This design was run with a modified .lib file in place of the original IHP SG13G2 PDK's. Gate delays, capacitances and power were changed (see the excerpt below), so these are not the results of the original IHP SG13G2. The PDK's .lef, .gds and wire RC files are unchanged.

### src/rtl/cpu_exec_pkg.sv
// rtl/cpu_exec_pkg.sv - shared types and default widths for the CPU execution controller
package cpu_exec_pkg;

  localparam int DEF_DATA_W  = 4;
  localparam int DEF_INSTR_W = 10;
  localparam int DEF_CNT_W   = 16;

  typedef enum logic [2:0] {
    ST_IDLE = 3'd0,
    ST_RUN  = 3'd1,
    ST_STEP = 3'd2,
    ST_LOAD = 3'd3,
    ST_CRST = 3'd4
  } state_t;

  typedef enum logic [2:0] {
    OP_LOAD   = 3'd0,
    OP_RUN    = 3'd1,
    OP_STEP   = 3'd2,
    OP_HALT   = 3'd3,
    OP_CPURST = 3'd4
  } cmd_op_t;

endpackage

### src/rtl/cpu_exec_cycle_counter.sv
// rtl/cpu_exec_cycle_counter.sv - saturating executed-cycle counter with synchronous clear
module cpu_exec_cycle_counter
  import cpu_exec_pkg::*;
#(
  parameter int CNT_W = DEF_CNT_W
) (
  input  logic             clock,
  input  logic             reset,
  input  logic             i_inc,
  input  logic             i_clr,
  output logic [CNT_W-1:0] o_count
);

  logic [CNT_W-1:0] r_count;

  always_ff @(posedge clock) begin
    if (reset || i_clr) begin
      r_count <= '0;
    end else if (i_inc && (r_count != '1)) begin
      r_count <= r_count + CNT_W'(1);
    end
  end

  assign o_count = r_count;

endmodule

### src/rtl/cpu_exec_ctrl.sv
// rtl/cpu_exec_ctrl.sv - host command FSM gating CPU clock-enable, reset and program loads
// Breakpoint stop logic is compiled in with CPU_EXEC_CTRL_BKPT_EN.
module cpu_exec_ctrl
  import cpu_exec_pkg::*;
#(
  parameter int DATA_W  = DEF_DATA_W,
  parameter int INSTR_W = DEF_INSTR_W,
  parameter int CNT_W   = DEF_CNT_W
) (
  input  logic               clock,
  input  logic               reset,
  input  logic               cmd_valid,
  output logic               cmd_ready,
  input  logic [2:0]         cmd_op,
  input  logic [DATA_W-1:0]  cmd_addr,
  input  logic [INSTR_W-1:0] cmd_data,
  input  logic [DATA_W-1:0]  pc,
  input  logic               bp_en,
  input  logic [DATA_W-1:0]  bp_addr,
  output logic               cpu_en,
  output logic               cpu_rst,
  output logic               prog_we,
  output logic [DATA_W-1:0]  prog_waddr,
  output logic [INSTR_W-1:0] prog_wdata,
  output logic               running,
  output logic               cmd_err,
  output logic               bp_hit,
  output logic [CNT_W-1:0]   cycle_count
);

  state_t             r_state;
  logic               r_first;
  logic               r_cpu_rst;
  logic               r_prog_we;
  logic [DATA_W-1:0]  r_prog_waddr;
  logic [INSTR_W-1:0] r_prog_wdata;
  logic               r_running;
  logic               r_cmd_err;
  logic               r_bp_hit;
  logic               w_bp_stop;

`ifdef CPU_EXEC_CTRL_BKPT_EN
  // r_first masks the match on the first RUN cycle so a resume executes bp_addr
  assign w_bp_stop = (r_state == ST_RUN) && !r_first && bp_en && (pc == bp_addr);
`else
  logic w_unused_bp;
  assign w_bp_stop   = 1'b0;
  assign w_unused_bp = ^{bp_en, bp_addr, pc, r_first};
`endif

  always_ff @(posedge clock) begin
    if (reset) begin
      r_state      <= ST_IDLE;
      r_first      <= 1'b0;
      r_cpu_rst    <= 1'b0;
      r_prog_we    <= 1'b0;
      r_prog_waddr <= '0;
      r_prog_wdata <= '0;
      r_running    <= 1'b0;
      r_cmd_err    <= 1'b0;
      r_bp_hit     <= 1'b0;
    end else begin
      r_first   <= 1'b0;
      r_cpu_rst <= 1'b0;
      r_prog_we <= 1'b0;
      r_cmd_err <= 1'b0;
      r_bp_hit  <= 1'b0;
      case (r_state)
        ST_IDLE: begin
          if (cmd_valid) begin
            case (cmd_op)
              OP_LOAD: begin
                r_state      <= ST_LOAD;
                r_prog_we    <= 1'b1;
                r_prog_waddr <= cmd_addr;
                r_prog_wdata <= cmd_data;
              end
              OP_RUN: begin
                r_state   <= ST_RUN;
                r_running <= 1'b1;
                r_first   <= 1'b1;
              end
              OP_STEP:   r_state <= ST_STEP;
              OP_HALT:   r_state <= ST_IDLE;
              OP_CPURST: begin
                r_state   <= ST_CRST;
                r_cpu_rst <= 1'b1;
              end
              default:   r_cmd_err <= 1'b1;
            endcase
          end
        end
        ST_RUN: begin
          r_bp_hit <= w_bp_stop;
          if (cmd_valid && (cmd_op == OP_CPURST)) begin
            r_state   <= ST_CRST;
            r_running <= 1'b0;
            r_cpu_rst <= 1'b1;
          end else if ((cmd_valid && (cmd_op == OP_HALT)) || w_bp_stop) begin
            r_state   <= ST_IDLE;
            r_running <= 1'b0;
          end
          if (cmd_valid && (cmd_op != OP_HALT) && (cmd_op != OP_CPURST)) begin
            r_cmd_err <= 1'b1;
          end
        end
        default: r_state <= ST_IDLE;
      endcase
    end
  end

  cpu_exec_cycle_counter #(
    .CNT_W (CNT_W)
  ) u_cycle_counter (
    .clock   (clock),
    .reset   (reset),
    .i_inc   (cpu_en),
    .i_clr   (r_state == ST_CRST),
    .o_count (cycle_count)
  );

  assign cmd_ready  = (r_state == ST_IDLE) || (r_state == ST_RUN);
  assign cpu_en     = (r_state == ST_STEP) || ((r_state == ST_RUN) && !w_bp_stop);
  assign cpu_rst    = r_cpu_rst;
  assign prog_we    = r_prog_we;
  assign prog_waddr = r_prog_waddr;
  assign prog_wdata = r_prog_wdata;
  assign running    = r_running;
  assign cmd_err    = r_cmd_err;
  assign bp_hit     = r_bp_hit;

endmodule
### config.mk
export PLATFORM = ihp-sg13g2
export DESIGN_NAME = cpu_exec_ctrl
export DESIGN_NICKNAME = d
export VERILOG_FILES = /design/src/rtl/cpu_exec_pkg.sv /design/src/rtl/cpu_exec_cycle_counter.sv /design/src/rtl/cpu_exec_ctrl.sv
export SDC_FILE = /design/constraint.sdc
export NUM_CORES = 1
export LEC_CHECK = 0
export BUFFER_PORTS_ARGS = -buffer_cell sg13g2_buf_2
export CAP_MARGIN = 15
export CORE_ASPECT_RATIO = 1.75
export CORE_MARGIN = 24
export CORE_UTILIZATION = 25
export CTS_CLUSTER_SIZE = 4
export DETAILED_ROUTE_END_ITERATION = 6
export LIB_FILES = /design/modified/sg13g2_stdcell_typ_1p20V_25C.lib
export PLACE_DENSITY = 0.44
export SLEW_MARGIN = 20
export SYNTH_ARGS = -nofsm -noshare
export SYNTH_HDL_FRONTEND = slang
export SYNTH_SLANG_ARGS = --single-unit
### constraint.sdc
create_clock -name clock -period 0.99 [get_ports clock]
set_clock_uncertainty 0.15 [all_clocks]
set_input_delay 0.0495 -clock clock [delete_from_list [all_inputs] [get_ports clock]]
set_output_delay 0.0495 -clock clock [all_outputs]
set_load 0.01 [all_outputs]
### ihp-sg13g2_excerpts/config.mk
# From ihp-sg13g2/config.mk (excerpt)
# A value set with ?= is a default, which the design's own settings replace.
export DONT_USE_CELLS += \
sg13g2_lgcp_1 \
sg13g2_sighold \
sg13g2_slgcp_1 \
sg13g2_dfrbp_2
export CORE_MARGIN ?= 17.5
export PLACE_DENSITY ?= 0.65
export MIN_ROUTING_LAYER    ?= Metal2
export MAX_ROUTING_LAYER    ?= Metal5
### ihp-sg13g2_excerpts/tech.lef
# From ihp-sg13g2/lef/sg13g2_tech.lef (excerpt)
LAYER Metal1
  TYPE ROUTING ;
  DIRECTION HORIZONTAL ;
  PITCH 0.42 ;
  WIDTH 0.16 ;
END Metal1
LAYER Metal2
  TYPE ROUTING ;
  DIRECTION VERTICAL ;
  PITCH 0.48 ;
  WIDTH 0.20 ;
END Metal2
LAYER Metal3
  TYPE ROUTING ;
  DIRECTION HORIZONTAL ;
  PITCH 0.42 ;
  WIDTH 0.20 ;
END Metal3
LAYER Metal4
  TYPE ROUTING ;
  DIRECTION VERTICAL ;
  PITCH 0.48 ;
  WIDTH 0.20 ;
END Metal4
LAYER Metal5
  TYPE ROUTING ;
  DIRECTION HORIZONTAL ;
  PITCH 0.42 ;
  WIDTH 0.20 ;
END Metal5
# From ihp-sg13g2/lef/sg13g2_stdcell.lef (excerpt)
SITE CoreSite
  CLASS CORE ;
  SIZE 0.48 BY 3.78 ;
END CoreSite
### ihp-sg13g2_excerpts/setRC.tcl
# From ihp-sg13g2/setRC.tcl (excerpt)
# kohm/um and pF/um, for estimates until the routed wires are extracted.
set_layer_rc -layer Metal2 -resistance 2.53519E-03 -capacitance 1.69121E-04
set_layer_rc -layer Metal3 -resistance 1.54329E-03 -capacitance 1.82832E-04
set_layer_rc -layer Metal4 -resistance 6.31424E-04 -capacitance 1.66454E-04
set_layer_rc -layer Metal5 -resistance 6.84051E-04 -capacitance 8.57431E-05
set_wire_rc -signal -resistance 2.07259E-03 -capacitance 1.73072E-04
set_wire_rc -clock -resistance 2.48603E-03 -capacitance 1.44812E-04
### ihp-sg13g2_excerpts/modified/cells.lib
/* modified .lib: these are not the original PDK's values */
/* An excerpt, not the whole library; the values are the modified ones that the flow read. It holds,
   for a selection of cell families, the type with the most total area after synthesis of run 1.
   Some cells of the worst setup path after layout of run 1 are included. Delay tables are given for
   some arcs of that path, cut to the rows and columns near its slews and loads. Further tables are
   examples, with their first few index points only. Everything else is left out. */
/* /design/modified/sg13g2_stdcell_typ_1p20V_25C.lib (modified) */
library (sg13g2_stdcell_typ_1p20V_25C) {
  delay_model : table_lookup;
  capacitive_load_unit (1,pf);
  leakage_power_unit : "1pW";
  time_unit : "1ns";
  voltage_unit : "1V";
  nom_voltage : 1.2;
  power_lut_template (POWER_7x7ds1) {
    variable_1 : input_transition_time;
    variable_2 : total_output_net_capacitance;
  }
  lu_table_template (TIMING_DELAY_7x7ds1) {
    variable_1 : input_net_transition;
    variable_2 : total_output_net_capacitance;
  }
  power_lut_template (passive_POWER_7x1ds1) {
    variable_1 : input_transition_time;
  }
  cell (sg13g2_a21oi_1) {
    area : 9.072;
    cell_leakage_power : 99.595;
    pin (Y) {
      direction : "output";
      function : "!((A1*A2)+B1)";
      timing () {
        related_pin : "A1";
        timing_sense : negative_unate;
        timing_type : combinational;
        cell_rise (TIMING_DELAY_7x7ds1) {
          index_1 ("0.0186, 0.0966");
          index_2 ("0.001, 0.0234");
          values ( \
            "0.0351826, 0.134027", \
            "0.0544859, 0.158371" \
          );
        }
      }
      internal_power () {
        related_pin : "B1";
        rise_power (POWER_7x7ds1) {
          index_1 ("0.0186, 0.0966, 0.174");
          index_2 ("0.001, 0.0234, 0.039");
          values ( \
            "0.00165358, 0.00198351, 0.00195307", \
            "0.00160976, 0.00180001, 0.00183542", \
            "0.00172331, 0.00174356, 0.00178744" \
          );
        }
      }
    }
    pin (A1) {
      direction : "input";
      capacitance : 0.00226044;
    }
    pin (A2) {
      direction : "input";
      capacitance : 0.00228712;
    }
    pin (B1) {
      direction : "input";
      capacitance : 0.00215872;
    }
  }
  cell (sg13g2_and2_1) {
    area : 9.072;
    cell_leakage_power : 107.336;
    pin (X) {
      direction : "output";
      function : "(A*B)";
      timing () {
        related_pin : "A";
        timing_sense : positive_unate;
        timing_type : combinational;
        cell_rise (TIMING_DELAY_7x7ds1) {
          index_1 ("0.0186, 0.0966");
          index_2 ("0.001, 0.0234, 0.039");
          values ( \
            "0.0583418, 0.118872, 0.157331", \
            "0.0866687, 0.148056, 0.186447" \
          );
        }
      }
    }
    pin (A) {
      direction : "input";
      capacitance : 0.00172894;
    }
    pin (B) {
      direction : "input";
      capacitance : 0.00172456;
    }
  }
  cell (sg13g2_buf_1) {
    area : 7.2576;
    cell_leakage_power : 99.2853;
    pin (X) {
      direction : "output";
      function : "A";
    }
    pin (A) {
      direction : "input";
      capacitance : 0.00201442;
    }
  }
  cell (sg13g2_buf_2) {
    area : 9.072;
    pin (X) {
      direction : "output";
      function : "A";
      timing () {
        related_pin : "A";
        timing_sense : positive_unate;
        timing_type : combinational;
        cell_fall (TIMING_DELAY_7x7ds1) {
          index_1 ("0.0186, 0.0966");
          index_2 ("0.001, 0.0468");
          values ( \
            "0.0421229, 0.0845719", \
            "0.0671568, 0.110503" \
          );
        }
      }
    }
    pin (A) {
      direction : "input";
      capacitance : 0.00233114;
    }
  }
  cell (sg13g2_dfrbpq_1) {
    area : 48.9888;
    cell_leakage_power : 393.097;
    pin (Q) {
      direction : "output";
      function : "IQ";
      timing () {
        related_pin : "CLK";
        timing_sense : non_unate;
        timing_type : rising_edge;
        cell_rise (TIMING_DELAY_7x7ds1) {
          index_1 ("0.0186, 0.0966");
          index_2 ("0.001, 0.0234");
          values ( \
            "0.101603, 0.144011", \
            "0.126024, 0.168806" \
          );
        }
      }
    }
    pin (CLK) {
      direction : "input";
      capacitance : 0.00199417;
      internal_power () {
        rise_power (passive_POWER_7x1ds1) {
          index_1 ("0.0186, 0.0966");
          values ( \
            "0.00673855, 0.0065029" \
          );
        }
      }
    }
    pin (D) {
      direction : "input";
      capacitance : 0.00102213;
    }
    pin (RESET_B) {
      direction : "input";
      capacitance : 0.0036624;
    }
    ff (IQ,IQN) {
      clear : "RESET_B'";
      clocked_on : "CLK";
      next_state : "D";
    }
  }
  cell (sg13g2_inv_1) {
    area : 5.4432;
    cell_leakage_power : 71.8236;
    pin (Y) {
      direction : "output";
      function : "!(A)";
      timing () {
        related_pin : "A";
        timing_sense : negative_unate;
        timing_type : combinational;
        cell_rise (TIMING_DELAY_7x7ds1) {
          index_1 ("0.0186, 0.0966, 0.174");
          index_2 ("0.001, 0.0234");
          values ( \
            "0.0185082, 0.0764072", \
            "0.0358501, 0.114641", \
            "0.0445134, 0.144927" \
          );
        }
      }
    }
    pin (A) {
      direction : "input";
      capacitance : 0.00192119;
    }
  }
  cell (sg13g2_mux2_1) {
    area : 18.144;
    cell_leakage_power : 241.412;
    pin (X) {
      direction : "output";
      function : "(!S*A0)+(S*A1)";
      timing () {
        related_pin : "A0";
        timing_sense : positive_unate;
        timing_type : combinational;
        cell_rise (TIMING_DELAY_7x7ds1) {
          index_1 ("0.0186, 0.0966");
          index_2 ("0.001, 0.0234");
          values ( \
            "0.0474351, 0.0898365", \
            "0.068758, 0.111359" \
          );
        }
      }
    }
    pin (A0) {
      direction : "input";
      capacitance : 0.00208541;
    }
    pin (A1) {
      direction : "input";
      capacitance : 0.00216346;
    }
    pin (S) {
      direction : "input";
      capacitance : 0.00378773;
    }
  }
  cell (sg13g2_nand2b_1) {
    area : 9.072;
    cell_leakage_power : 96.4635;
    pin (Y) {
      direction : "output";
      function : "!(!A_N*B)";
      timing () {
        related_pin : "A_N";
        timing_sense : positive_unate;
        timing_type : combinational;
        cell_rise (TIMING_DELAY_7x7ds1) {
          index_1 ("0.0186, 0.0966, 0.174");
          index_2 ("0.001, 0.0234");
          values ( \
            "0.0447973, 0.101104", \
            "0.0734793, 0.130277", \
            "0.0915685, 0.148886" \
          );
        }
      }
      internal_power () {
        related_pin : "B";
        rise_power (POWER_7x7ds1) {
          index_1 ("0.0186, 0.0966, 0.174");
          index_2 ("0.001, 0.0234");
          values ( \
            "0.00154818, 0.00166421", \
            "0.00143855, 0.00156425", \
            "0.00153736, 0.00151853" \
          );
        }
      }
    }
    pin (A_N) {
      direction : "input";
      capacitance : 0.00172648;
    }
    pin (B) {
      direction : "input";
      capacitance : 0.00232953;
    }
  }
  cell (sg13g2_nor2_1) {
    area : 7.2576;
    cell_leakage_power : 102.825;
    pin (Y) {
      direction : "output";
      function : "!(A+B)";
    }
    pin (A) {
      direction : "input";
      capacitance : 0.00294946;
    }
    pin (B) {
      direction : "input";
      capacitance : 0.00283149;
    }
  }
  cell (sg13g2_nor3_1) {
    area : 9.072;
    pin (Y) {
      direction : "output";
      function : "!(A+B+C)";
      timing () {
        related_pin : "C";
        timing_sense : negative_unate;
        timing_type : combinational;
        cell_rise (TIMING_DELAY_7x7ds1) {
          index_1 ("0.0186, 0.0966");
          index_2 ("0.001, 0.0234");
          values ( \
            "0.0428766, 0.199604", \
            "0.0623438, 0.22255" \
          );
        }
      }
    }
    pin (A) {
      direction : "input";
      capacitance : 0.00292065;
    }
    pin (B) {
      direction : "input";
      capacitance : 0.00293159;
    }
    pin (C) {
      direction : "input";
      capacitance : 0.0028118;
    }
  }
  cell (sg13g2_o21ai_1) {
    area : 9.072;
    cell_leakage_power : 112.71;
    pin (Y) {
      direction : "output";
      function : "!((A1+A2)*B1)";
      timing () {
        related_pin : "A1";
        timing_sense : negative_unate;
        timing_type : combinational;
        cell_rise (TIMING_DELAY_7x7ds1) {
          index_1 ("0.0186, 0.0966, 0.174");
          index_2 ("0.001, 0.0234, 0.039");
          values ( \
            "0.0481259, 0.161011, 0.238308", \
            "0.0686508, 0.184343, 0.261844", \
            "0.0819965, 0.204311, 0.282095" \
          );
        }
      }
    }
    pin (A1) {
      direction : "input";
      capacitance : 0.00266352;
    }
    pin (A2) {
      direction : "input";
      capacitance : 0.00263907;
    }
    pin (B1) {
      direction : "input";
      capacitance : 0.00253561;
    }
  }
  cell (sg13g2_or2_1) {
    area : 9.072;
    cell_leakage_power : 98.8097;
    pin (X) {
      direction : "output";
      function : "(A+B)";
      timing () {
        related_pin : "A";
        timing_sense : positive_unate;
        timing_type : combinational;
        cell_fall (TIMING_DELAY_7x7ds1) {
          index_1 ("0.0186, 0.0966, 0.174");
          index_2 ("0.001, 0.0234");
          values ( \
            "0.062128, 0.105442", \
            "0.081799, 0.125664", \
            "0.0955387, 0.140531" \
          );
        }
      }
      timing () {
        related_pin : "B";
        timing_sense : positive_unate;
        timing_type : combinational;
        cell_fall (TIMING_DELAY_7x7ds1) {
          index_1 ("0.0186, 0.0966");
          index_2 ("0.001, 0.0234");
          values ( \
            "0.0576309, 0.101033", \
            "0.0790446, 0.123026" \
          );
        }
      }
    }
    pin (A) {
      direction : "input";
      capacitance : 0.00180219;
    }
    pin (B) {
      direction : "input";
      capacitance : 0.0016769;
    }
  }
  cell (sg13g2_tiehi) {
    area : 7.2576;
    cell_leakage_power : 70.26;
    pin (L_HI) {
      direction : "output";
      function : "1";
    }
  }
  cell (sg13g2_xor2_1) {
    area : 14.5152;
    cell_leakage_power : 158.943;
    pin (X) {
      direction : "output";
      function : "(A^B)";
      timing () {
        related_pin : "A";
        timing_sense : non_unate;
        timing_type : combinational;
        cell_rise (TIMING_DELAY_7x7ds1) {
          index_1 ("0.0186, 0.0966");
          index_2 ("0.001, 0.0234, 0.039");
          values ( \
            "0.0587262, 0.190667, 0.281033", \
            "0.0873396, 0.223767, 0.314427" \
          );
        }
      }
    }
    pin (A) {
      direction : "input";
      capacitance : 0.00568782;
    }
    pin (B) {
      direction : "input";
      capacitance : 0.00508425;
    }
  }
}
# results with the modified .lib
After elaboration in Yosys (flattened, before gate mapping)
Cells that the tools add are included.

Bits in registers: 37. Bits of input ports: 29. Output and inout bits: 37. Logic and storage cells: 60.

$add $sub $neg: 1. Eq/ne operators: 14. Muxes and demuxes: 19. Bitwise logic cells: 2. Reduce and logical (&&, ||, !) cells: 16.

Operator list (number): $add 16x1->16 const B (1); $ne 16x16->1 const B (1); $pmux 3 s5 (1); $mux 1 (11); $eq 3x2->1 const B (3); $mux 3 (3); $eq 3x1->1 const B (2); $eq 3x3->1 const B (2); $logic_not 3->1 (2); $ne 3x3->1 const B (2); $ne 6x3->1 const B (1); $pmux 1 s2 (3); $pmux 3 s2 (1); $reduce_and 3->1 (2); $logic_and 1x1->1 (5); $reduce_or 5->1 (1); $reduce_and 4->1 (1); $logic_or 1x1->1 (3); $ne 3x2->1 const B (1); $reduce_or 3->1 (1); $ne 2x1->1 const B (1); $ne 2x2->1 const B (1); $not 1->1 (2); $reduce_bool 2->1 (1).

Depth between registers and ports, before layout
Gate-level depths: netlist of run 1.

Depth in word-level cells: 5. Depth in mapped cells: 6.

By module
Synthesis of run 1 repeated with hierarchy kept, for this count alone.

Cell total of the unflattened synthesis: 205. Area total of the unflattened synthesis: 3545.3 sq um.

Modules (own cells, without submodules): cpu_exec_ctrl (instances 1, cells each 107, area an instance 1957.7 sq um, sequential area each 1028.8 sq um); cpu_exec_cycle_counter (instances 1, cells each 98, area an instance 1587.6 sq um, sequential area each 783.8 sq um).

Worst setup path after synthesis of run 1
No wires, ideal clock.

Kind: register -> register. From: reg u_cycle_counter.r_count[8] (netlist: u_cycle_counter.o_count[8]). To: reg u_cycle_counter.r_count[14] (netlist: u_cycle_counter.o_count[14]). Setup time: 84 ps. Data arrival time: 649 ps. Slack: 107 ps. Stages on the path, launching flop included: 5. Path buffers: 0. Clock period less this slack: 883 ps. Cells stage by stage: dfrbpq_1 nand3_1 nor4_1 nand4_1 a221oi_1.

Cells in the longest elaborated chain, start to end: 2. Elaborated cells on any way between the ends: 3.

RTL lines: from (decl) (RTL line cpu_exec_cycle_counter.sv:14) `logic [CNT_W-1:0] r_count;`; from (signal assigned) (RTL line cpu_exec_cycle_counter.sv:20) `r_count <= r_count + CNT_W'(1);`; parallel branches: the longest is 2 deep, another holds $add 16x1->16.

Several ways; the timed one is not identified. A chain may end at the register's enable or synchronous reset.

Worst setup path after layout of run 1
From: in cmd_op[2]. To: reg r_prog_we (netlist: prog_we).

Cells in the longest elaborated chain, start to end: 2.

RTL lines: from (decl) (RTL line cpu_exec_ctrl.sv:14) `input logic [2:0] cmd_op,`; $logic_not 3->1 (RTL line cpu_exec_ctrl.sv:71) `case (cmd_op)`; $mux 1 (RTL line cpu_exec_ctrl.sv:71); to (signal assigned) (RTL line cpu_exec_ctrl.sv:56) `r_prog_we <= 1'b0;`; to (signal assigned) (RTL line cpu_exec_ctrl.sv:65) `r_prog_we <= 1'b0;`; to (signal assigned) (RTL line cpu_exec_ctrl.sv:74) `r_prog_we <= 1'b1;`; to (decl) (RTL line cpu_exec_ctrl.sv:34) `logic r_prog_we;`.

No other way between the ends.

Use of the excerpt's cells after synthesis of run 1
Instances and area: dfrbpq_1 (number 37, total area 1812.6 sq um); a21oi_1 (number 29, total area 263.1 sq um); nand2b_1 (number 17, total area 154.2 sq um); nor2_1 (number 15, total area 108.9 sq um); mux2_1 (number 5, total area 90.7 sq um); nor3_1 (number 9, total area 81.6 sq um); inv_1 (number 12, total area 65.3 sq um); and2_1 (number 7, total area 63.5 sq um); buf_1 (number 8, total area 58.1 sq um); or2_1 (number 5, total area 45.4 sq um); o21ai_1 (number 4, total area 36.3 sq um); buf_2 (number 3, total area 27.2 sq um); xor2_1 (number 1, total area 14.5 sq um); tiehi (number 1, total area 7.3 sq um); types not in the excerpt (13) (number 62, total area 631.4 sq um); all cells (number 215, total area 3460.1 sq um).

Worst setup path after layout of run 1, arc by arc
Loads are pin plus wire capacitance. Wire resistance can move a delay away from a plain table lookup.

Kind: input -> register. Input arrival: 0.0495 ns.

Arc by arc: dlygate4sd3_1 (arc A to X, transitions fall to fall, input wire delay 0.0002 ns, input slew 0.0003 ns, output load 0.0062 pF, cell delay 0.2532 ns); buf_2 (arc A to X, transitions fall to fall, input wire delay 0.0001 ns, input slew 0.0315 ns, output load 0.0241 pF, cell delay 0.0675 ns); or2_1 (arc B to X, transitions fall to fall, input wire delay 0.0004 ns, input slew 0.0337 ns, output load 0.0123 pF, cell delay 0.0836 ns); or2_1 (arc A to X, transitions fall to fall, input wire delay 0.0000 ns, input slew 0.0362 ns, output load 0.0123 pF, cell delay 0.0884 ns); nor3_1 (arc C to Y, transitions fall to rise, input wire delay 0.0001 ns, input slew 0.0362 ns, output load 0.0016 pF, cell delay 0.0514 ns); dlygate4sd3_1 (arc A to X, transitions rise to rise, input wire delay 0.0000 ns, input slew 0.0491 ns, output load 0.0019 pF, cell delay 0.2511 ns).

Data arrival time: 0.8455 ns. Required time: 0.8778 ns. Slack: 0.0324 ns.

# results with the modified .lib
==> results of run 1 <==
final cells by class:
cell class                 count  share of cell area [%]
timing repair buffer         115                   23.33
clock buffer                  12                   4.609
inverter                      13                   1.429
tie                           38                   5.431
multi-input combinational    152                   29.51
sequential                    37                   35.69
power breakdown:
group / total (mW) / switching [mW] / internal [mW]
registers: 1.26 / 0.00727 / 1.26
clock network: 1.06 / 0.358 / 0.701
logic: 0.209 / 0.0925 / 0.116
total: 2.53 / 0.458 / 2.07
worst max-delay path by stage:
stage                          startpoint                          end  slack (ns)  depth (start not counted)
3_3_place_gp   u_cycle_counter.o_count[3]  u_cycle_counter.o_count[14]        0.02                          4
6_report                        cmd_op[2]                      prog_we        0.03                          6
3_5_place_dp   u_cycle_counter.o_count[3]  u_cycle_counter.o_count[14]        0.03                          4
5_1_grt        u_cycle_counter.o_count[5]   u_cycle_counter.o_count[1]       0.003                          6
2_1_floorplan  u_cycle_counter.o_count[8]  u_cycle_counter.o_count[14]        0.11                          4
4_1_cts                         cmd_op[1]                      cpu_rst        0.01                          5
cells by family (layout without fill, tap and decap cells):
family	count (synthesis)	in the layout	share of synthesized area [%]
flops	37	37	52.39
xor+xnor	1	1	0.4195
simple gates	107	107	28.47
compound gates	39	39	11.12
buf+inv	24	140	4.562
mux	5	5	2.622
other cells	2	38	0.4195
registers in the layout, indices dropped and copies added (netlist names):
register	cells
r_state	3
cpu_rst	1
running	1
cmd_err	1
u_cycle_counter.o_count	16
prog_wdata	10
prog_we	1
prog_waddr	4
worst max-delay path, delay by kind of cell:
kind | cells | cell delay (ns)
AND/OR/NAND/NOR | 3 | 0.22
buffers and inverters | 3 | 0.57
stage by stage:
step / hold slack (ns) / area [sq um] / cells
3_3_place_gp: 0.007124 / 4373 / 327
3_5_place_dp: 0.006108 / 4373 / 327
5_1_grt: 0.05277 / 5079 / 367
2_1_floorplan: -0.06135 / 3721 / 251
4_1_cts: 0.04365 / 5031 / 365
6_report: 0.04211 / 5079 / 367
cell usage after synthesis:
| master | n | area share (%) |
|---|---|---|
| dfrbpq_1 | 37 | 52 |
| nor3_1 | 9 | 2.4 |
| tielo | 1 | 0.21 |
| xor2_1 | 1 | 0.42 |
| and4_1 | 3 | 1.3 |
| inv_1 | 12 | 1.9 |
| inv_2 | 1 | 0.21 |
| tiehi | 1 | 0.21 |
| nand2b_1 | 17 | 4.5 |
| a21oi_1 | 29 | 7.6 |
| mux2_1 | 5 | 2.6 |
| nor2b_1 | 4 | 1.0 |
| nor2_1 | 15 | 3.1 |
| and2_1 | 7 | 1.8 |
| nor4_2 | 2 | 1.3 |
| nand2_1 | 20 | 4.2 |
| buf_1 | 8 | 1.7 |
| or2_1 | 5 | 1.3 |
| o21ai_1 | 4 | 1.0 |
| and3_1 | 2 | 0.73 |
| buf_2 | 3 | 0.79 |
| nor4_1 | 5 | 1.6 |
| a21o_1 | 1 | 0.37 |
| nand3_1 | 9 | 2.4 |
| nand3b_1 | 2 | 0.73 |
| a221oi_1 | 5 | 2.1 |
| nand4_1 | 7 | 2.2 |
timing repair:
action | CTS | global route
setup buffers | 0 | 2
endpoints found under the hold margin | 21 | 0
gates resized for setup | 0 | 6
setup endpoints to repair | 0 | 19
hold buffers | 26 | 0
routing by layer:
metal   part of all wire (%)  routed length [um]  track usage [%]
Metal2                    56                4705            11.78
Metal3                    42                3558            6.585
Metal4                   2.0                 168                0
Metal5                     0                   0                0
==> flow_metrics.env, run 1 <==
export IMPL_status="complete, no violations"
export IMPL_rows=40
export IMPL_r2r_setup_slack_ns=0.07
export IMPL_antenna_found_initial=0
export IMPL_ys_ff_latch=37
export IMPL_yosys_warnings=1
export IMPL_nets=395
export IMPL_cp_slowest_cell="dlygate4sd3_1"
export IMPL_fin_crit_sh_pct=96.73
export IMPL_synth_area_sq_um=3460
export IMPL_setup_violations=0
export IMPL_via_count=1892
export IMPL_reg2reg_depth=6
export IMPL_syn_avg_cell_area_sq_um=16.09
export IMPL_finalPower_mw=2.533
export IMPL_post_drt_wl_per_cell_um=22.97
export IMPL_die_area_sq_um=27880
export IMPL_synth_cells=215
export IMPL_num_tap_cells=0
export IMPL_setup_ws_ns=0.03235
export IMPL_peakVddDrop_v=0.004316
export IMPL_drive_gt1_share_pct=20.44
export IMPL_cp_required_ns=0.88
export IMPL_cts_sinks=37
export IMPL_die_y_um=203.6
export IMPL_start_util_pct=25.77
export IMPL_die_x_um=136.9
export IMPL_worstMarginPinSlew_ns=0.1630
export IMPL_hpwl_mm=6.555
export IMPL_routed_via_density=5.155
export IMPL_rsz0062_at_grt="no"
export IMPL_r2r_start="u_cycle_counter.o_count[9]"
export IMPL_clockRootBuffer="buf_8"
export IMPL_final_min_clock_period_ns=0.9577
export IMPL_synth_cell_types=27
export IMPL_grt_pass1_wl_mm=13.31
export IMPL_worstPathCellList="dlygate4sd3_1 > buf_2 > or2_1 > or2_1 > nor3_1 > dlygate4sd3_1"
export IMPL_hold_class="flop to flop"
export IMPL_fin_util_pct=37.82
export IMPL_critPathArrivalTime_ns=0.85
export IMPL_drv_fanout=0
export IMPL_slew_headroom_pct=93.50
export IMPL_fillers=881
export IMPL_grt_max_degree=9
export IMPL_place_congestion=0.4844
export IMPL_antenna_left=0
export IMPL_seq_area_frac_synth_pct=52.39
export IMPL_cts_tree="built"
export IMPL_clk_latency_ns=0.11
export IMPL_io_pins=66
export IMPL_overflow=0
export IMPL_cts_made_buffers=9
export IMPL_drt_first_iter_violations=96
export IMPL_worstHoldStart="running"
export IMPL_first_global_vias=2000
export IMPL_crit_fanout=7
export IMPL_route_detailed_drc=0
export IMPL_min_to="running"
export IMPL_finalSetupTns_ns=0
export IMPL_r2r_end="u_cycle_counter.o_count[6]"
export IMPL_multi_input_area_sq_um=1499
export IMPL_power_density_nw_per_um2=498.8
export IMPL_worstSetupPathType="input port to flop"
export IMPL_grtUsageTotal_pct=4.440
export IMPL_seq_area_sq_um=1813
export IMPL_path_clk_slew_ns=0.02
export IMPL_totalWireLength_mm=8.431
export IMPL_max_freq_ghz=1.044
export IMPL_antenna_cells=0
export IMPL_htree_levels=3
export IMPL_max_stage_delay_ns=0.25
export IMPL_finalHoldViolCount=0
export IMPL_maxCapViolCount=0
export IMPL_final_common_cell="buf_2"
export IMPL_synthToLayoutAreaGrowth_pct=46.78
export IMPL_cts_buffer_depth=2
export IMPL_whs_path_depth=2
export IMPL_endpoint_kind="flop"
export IMPL_port_buffers=55
export IMPL_dp_slack_ns=0.03309
export IMPL_power_leakage_nw=635.4
export IMPL_core_area_sq_um=13430
export IMPL_slew_viol_final=0
export IMPL_layout_common_cells="buf_2, dfrbpq_1, tiehi, buf_1, a21oi_1"
export IMPL_critPathLaunchType="input port"
export IMPL_drtPass1Iterations=6
No activity file was read; power rests on OpenSTA's default activity.
==> run 2, diff against run 1 <==
--- a/config.mk
+++ b/config.mk
@@ -17,4 +17,5 @@
 export SLEW_MARGIN = 20
 export SYNTH_ARGS = -nofsm -noshare
 export SYNTH_HDL_FRONTEND = slang
+export SYNTH_HIERARCHICAL = 1
 export SYNTH_SLANG_ARGS = --single-unit
# results with the modified .lib
==> flow_metrics.env, run 2 <==
export IMPL_clockRootBuffer="buf_8"
export IMPL_antenna_left=0
export IMPL_syn_avg_cell_area_sq_um=17.29
export IMPL_post_drt_wl_per_cell_um=22.87
export IMPL_synth_top_area_share_pct=51.13
export IMPL_cts_sinks=37
export IMPL_synth_most_common_cell="dfrbpq_1"
export IMPL_worstHoldStart="cmd_op[0]"
export IMPL_largest_register_ffs=16
export IMPL_max_freq_ghz=1.009
export IMPL_clk_latency_ns=0.11
export IMPL_seq_area_frac_synth_pct=51.13
export IMPL_via_count=1760
export IMPL_slew_headroom_pct=91.89
export IMPL_drive_gt1_share_pct=30.17
export IMPL_dpl_cell_count=317
export IMPL_power_leakage_nw=673.7
export IMPL_antenna_found_initial=0
export IMPL_yosysTopAreaCell="dfrbpq_1"
export IMPL_nets=386
export IMPL_route_detailed_drc=0
export IMPL_yosys_warnings=4
export IMPL_cts_tree="built"
export IMPL_hpwl_mm=6.314
export IMPL_critPathLaunchType="flop"
export IMPL_whs_ns=-0.002915
export IMPL_rows=41
export IMPL_port_buffers=55
export IMPL_overflow=0
export IMPL_drt_first_iter_violations=84
export IMPL_totalWireLength_mm=8.189
export IMPL_endpoint_kind="flop"
export IMPL_placed_area_sq_um=4402
export IMPL_fin_crit_sh_pct=100.1
export IMPL_cp_required_ns=0.87
export IMPL_r2r_start="r_state[1]"
export IMPL_place_congestion=0.5151
export IMPL_finalHoldViolCount=1
export IMPL_die_x_um=138.0
export IMPL_path_clk_slew_ns=0.02
export IMPL_final_min_clock_period_ns=0.9907
export IMPL_synthToLayoutAreaGrowth_pct=44.06
export IMPL_power_density_nw_per_um2=496.5
export IMPL_drv_fanout=0
export IMPL_ys_top_cells_by_count="dfrbpq_1, nand2_1, a21oi_1, nor2_1, nor3_1"
export IMPL_start_util_pct=25.49
export IMPL_worstMarginPinSlew_ns=0.2033
export IMPL_hold_class="input port to flop"
export IMPL_antenna_cells=0
export IMPL_drtPass1Iterations=4
export IMPL_maxCapViolCount=0
export IMPL_cts_made_buffers=9
export IMPL_synth_area_sq_um=3545
export IMPL_crit_fanout=3
export IMPL_violations="hold timing, setup timing"
export IMPL_stdcell_area_sq_um=5108
export IMPL_status="finished, violations left"
export IMPL_grt_max_degree=9
export IMPL_die_area_sq_um=28370
export IMPL_num_tap_cells=0
export IMPL_synth_cells=205
export IMPL_layout_common_cells="buf_2, tiehi, dfrbpq_1, buf_1, nand2_1"
export IMPL_setup_ws_ns=-0.0007306
export IMPL_critPathLaunch="r_state[1]"
export IMPL_critPathArrivalTime_ns=0.87
export IMPL_yosys_top_cells_area="dfrbpq_1, nand2_1, a21oi_2"
export IMPL_die_y_um=205.5
export IMPL_core_area_sq_um=13910
export IMPL_worstSetupPathType="flop to flop"
export IMPL_grt_pass1_wl_mm=12.64
export IMPL_rsz0062_at_grt="yes"
export IMPL_grtUsageTotal_pct=4.206
export IMPL_ys_flop_type="dfrbpq_1"
export IMPL_fin_cells=358
export IMPL_final_common_cell="buf_2"
export IMPL_peakVddDrop_v=0.004899
export IMPL_routed_via_density=4.916
export IMPL_ys_ff_latch=37
export IMPL_reg2reg_depth=8
export IMPL_whs_path_depth=3
export IMPL_setup_violations=1
export IMPL_first_global_vias=1806
export IMPL_synth_cell_types=34
export IMPL_htree_levels=3
export IMPL_cts_buffer_depth=2
export IMPL_io_pins=66
export IMPL_slew_viol_final=0
## run 2: report_power, final
part	total [mW]	internal (mW)	switching (mW)
Sequential	1.27	1.26	0.00892
Combinational	0.212	0.114	0.0976
Clock	1.06	0.702	0.355
## run 2: what timing repair did
item / 4_1_cts / 5_1_grt
pin swaps: 0 / 11
setup endpoints to repair: 1 / 26
hold buffers: 22 / 2
resized for setup: 0 / 12
setup buffers: 0 / 6
hold endpoints to repair: 22 / 2
## run 2: cell families (layout without fill, tap and decap cells)
group | after synthesis | after routing | share of synthesized area [%]
AO/OA/AOI/OAI | 38 | 38 | 11.57
XOR/XNOR | 1 | 1 | 0.4094
buffers and inverters | 18 | 136 | 6.141
flip-flops | 37 | 37 | 51.13
multiplexers | 3 | 3 | 1.535
other | 3 | 38 | 0.6141
AND/OR/NAND/NOR | 105 | 105 | 28.61
## run 2: path summary, 6_finish.rpt
path,endpoint,slack [ns]
worst min-delay path,r_state[0],-0.003
worst max-delay path,u_cycle_counter/o_count[15],-0.0007
worst max register to register,u_cycle_counter/o_count[15],-0.0007
worst min register to register,prog_waddr[1],0.04
## run 2: worst max-delay path: stages, from the launching register on
cell and delay [ns]:
dfrbpq_2 0.11, xnor2_1 0.09, nor2_2 0.05, nand4_1 0.10
buf_2 0.08, nor4_2 0.13, buf_2 0.08, nand3_1 0.06
a21oi_1 0.06
## run 2: through the flow
step	total power, mW	setup TNS, ns	hold slack [ns]	util (%)	worst slack (ns)
3_5_place_dp	1.427	0	0.01310	31.64	0.005748
5_1_grt	2.665	-0.3500	0.01188	36.72	-0.07022
6_report	2.536	-0.0007306	-0.002915	36.72	-0.0007306
2_1_floorplan	1.352	-0.01579	-0.06575	-	-0.01136
3_3_place_gp	1.426	0	0.01303	31.64	0.02454
4_1_cts	2.566	-0.0004002	-0.003783	35.91	-0.0004002
## run 2: cell type report
cell class                      count  area (sq um)
Fill cell                         917          8803
Inverter                            8         43.55
Clock buffer                       12         234.1
Timing Repair Buffer              116          1216
Sequential cell                    37          1814
Tie cell                           38         275.8
Multi-Input combinational cell    147          1524
## run 2: metal layers
| metal | global-route usage [%] | up-vias | wire length (um) |
|---|---|---|---|
| Metal1 | - | 1003 | - |
| Metal2 | 11.68 | 733 | 4961 |
| Metal3 | 5.879 | 24 | 3144 |
| Metal4 | 0 | 0 | 83 |
| Metal5 | 0 | - | 0 |
==> run 3, diff against run 2 <==
==> constraint.sdc (replaced) <==
create_clock -name clock -period 0.99 [get_ports clock]
set_clock_uncertainty 0.15 [all_clocks]
set_input_delay 0.0495 -clock clock [delete_from_list [all_inputs] [get_ports clock]]
set_output_delay 0.0495 -clock clock [all_outputs]
set_load 0.05 [all_outputs]
# results with the modified .lib
==> flow_metrics.env, run 3 (same netlist as run 2, synthesis figures left out) <==
export IMPL_status="finished, violations left"
export IMPL_violations="setup timing"
export IMPL_cts_buffer_depth=2
export IMPL_worstMarginPinSlew_ns=0.1443
export IMPL_overflow=0
export IMPL_drtPass1Iterations=5
export IMPL_setup_ws_ns=-0.0007319
export IMPL_rows=41
export IMPL_slew_viol_final=0
export IMPL_die_x_um=138.0
export IMPL_grt_pass1_wl_mm=12.26
export IMPL_worstSetupPathType="flop to flop"
export IMPL_p_int_mw=2.073
export IMPL_power_leakage_nw=672.6
export IMPL_antenna_left=0
export IMPL_drive_gt1_share_pct=30.79
export IMPL_cp_slowest_cell="dfrbpq_2"
export IMPL_setup_violations=1
export IMPL_nets=382
export IMPL_htree_levels=3
export IMPL_antenna_found_initial=0
export IMPL_port_buffers=55
export IMPL_cts_tree="built"
export IMPL_post_drt_wl_per_cell_um=23.11
export IMPL_clockRootBuffer="buf_8"
export IMPL_max_freq_ghz=1.009
export IMPL_io_pins=66
export IMPL_fin_crit_sh_pct=100.1
export IMPL_start_util_pct=25.49
export IMPL_die_y_um=205.5
export IMPL_clockPowerShare_pct=41.2
export IMPL_hold_class="flop to flop"
export IMPL_peakVddDrop_v=0.003751
export IMPL_clk_latency_ns=0.11
export IMPL_hpwl_mm=6.411
export IMPL_drt_first_iter_violations=116
export IMPL_final_common_cell="buf_2"
export IMPL_critPathArrivalTime_ns=0.87
export IMPL_largest_register_ffs=16
export IMPL_synthToLayoutAreaGrowth_pct=42.84
export IMPL_num_tap_cells=0
export IMPL_totalWireLength_mm=8.182
export IMPL_path_clk_slew_ns=0.02
export IMPL_slew_headroom_pct=94.25
export IMPL_grtUsageTotal_pct=4.135
export IMPL_final_min_clock_period_ns=0.9907
export IMPL_grt_max_degree=9
export IMPL_cpMostUsedCell="buf_2"
export IMPL_route_detailed_drc=0
export IMPL_finalPower_mw=2.578
export IMPL_routed_via_density=5.017
export IMPL_critPathLaunchType="flop"
export IMPL_via_count=1776
export IMPL_die_area_sq_um=28370
export IMPL_core_area_sq_um=13910
export IMPL_cts_sinks=37
export IMPL_antenna_cells=0
export IMPL_worstPathCellList="xnor2_1 > nor2_2 > nand4_1 > buf_2 > nor4_2 > buf_2 > a21oi_1 > nor3_2"
export IMPL_max_stage_delay_ns=0.11
export IMPL_first_global_vias=1836
export IMPL_rsz0062_at_grt="yes"
export IMPL_pwr_share_seq_pct=49.1
export IMPL_cts_made_buffers=9
export IMPL_place_congestion=0.5044
export IMPL_cp_required_ns=0.87
export IMPL_swShare_pct=19.54
export IMPL_power_density_nw_per_um2=509.0
export IMPL_finalHoldViolCount=0
export IMPL_p_sw_mw=0.5037
export IMPL_crit_fanout=4
export IMPL_layout_common_cells="buf_2, tiehi, dfrbpq_1, buf_1, nand2_1"
export IMPL_fin_util_pct=36.40
export IMPL_endpoint_kind="flop"
export IMPL_finalSetupTns_ns=-0.0007319
export IMPL_maxCapViolCount=0
export IMPL_combPwrFrac_pct=9.7
export IMPL_drv_fanout=0
run 3: critical path, delay by kind of cell (launching register included):
| kind | cells | cell delay [ns] |
|---|---|---|
| AND/OR/NAND/NOR | 4 | 0.34 |
| buffers and inverters | 2 | 0.16 |
| flip-flops | 1 | 0.11 |
| XOR/XNOR | 1 | 0.09 |
| AO/OA/AOI/OAI | 1 | 0.06 |
run 3: metrics by stage:
step | std cells | hold slack (ns) | area, sq um | worst slack [ns]
6_report | 354 | 0.04158 | 5064 | -0.0007319
3_3_place_gp | 317 | 0.01180 | 4422 | 0.02368
3_5_place_dp | 317 | 0.01399 | 4422 | 0.01957
4_1_cts | 350 | 0.04442 | 4999 | -0.007777
5_1_grt | 354 | 0.05562 | 5064 | -0.08704
2_1_floorplan | 240 | -0.06575 | 3832 | -0.1299
run 3: layout make-up:
| type | count | area (sq um) |
|---|---|---|
| Inverter | 8 | 43.55 |
| Fill cell | 931 | 8847 |
| Sequential cell | 37 | 1814 |
| Timing Repair Buffer | 112 | 1168 |
| Multi-Input combinational cell | 147 | 1528 |
| Clock buffer | 12 | 234.1 |
| Tie cell | 38 | 275.8 |
run 3: worst paths after layout:
path,start,to,slack [ns],cells past startpoint
max,r_state[0],u_cycle_counter/o_count[14],-0.0007,8
min,prog_wdata[0],prog_wdata[0],0.04,2
max reg2reg,r_state[0],u_cycle_counter/o_count[14],-0.0007,8
min reg2reg,prog_wdata[0],prog_wdata[0],0.04,2
run 3: what timing repair did:
action,CTS,global route
gates resized for setup,0,10
endpoints found under the hold margin,22,0
setup buffers,0,5
pin swaps,0,5
cloned,0,0
endpoints found under the setup margin,1,22
hold buffers,21,0
run 3: power groups by stage:
stage	clock (mW)	combinational (mW)	sequential, mW
2_1_floorplan	0	0.0865	1.30
6_report	1.06	0.249	1.27
5_1_grt	1.17	0.274	1.27
3_5_place_dp	0	0.195	1.27
3_3_place_gp	0	0.196	1.27
4_1_cts	1.11	0.245	1.27
run 3: layer usage:
layer	wire (um)	GRT usage, %
Metal5	11	0
Metal2	4882	11.50
Metal4	92	0
Metal3	3196	5.769
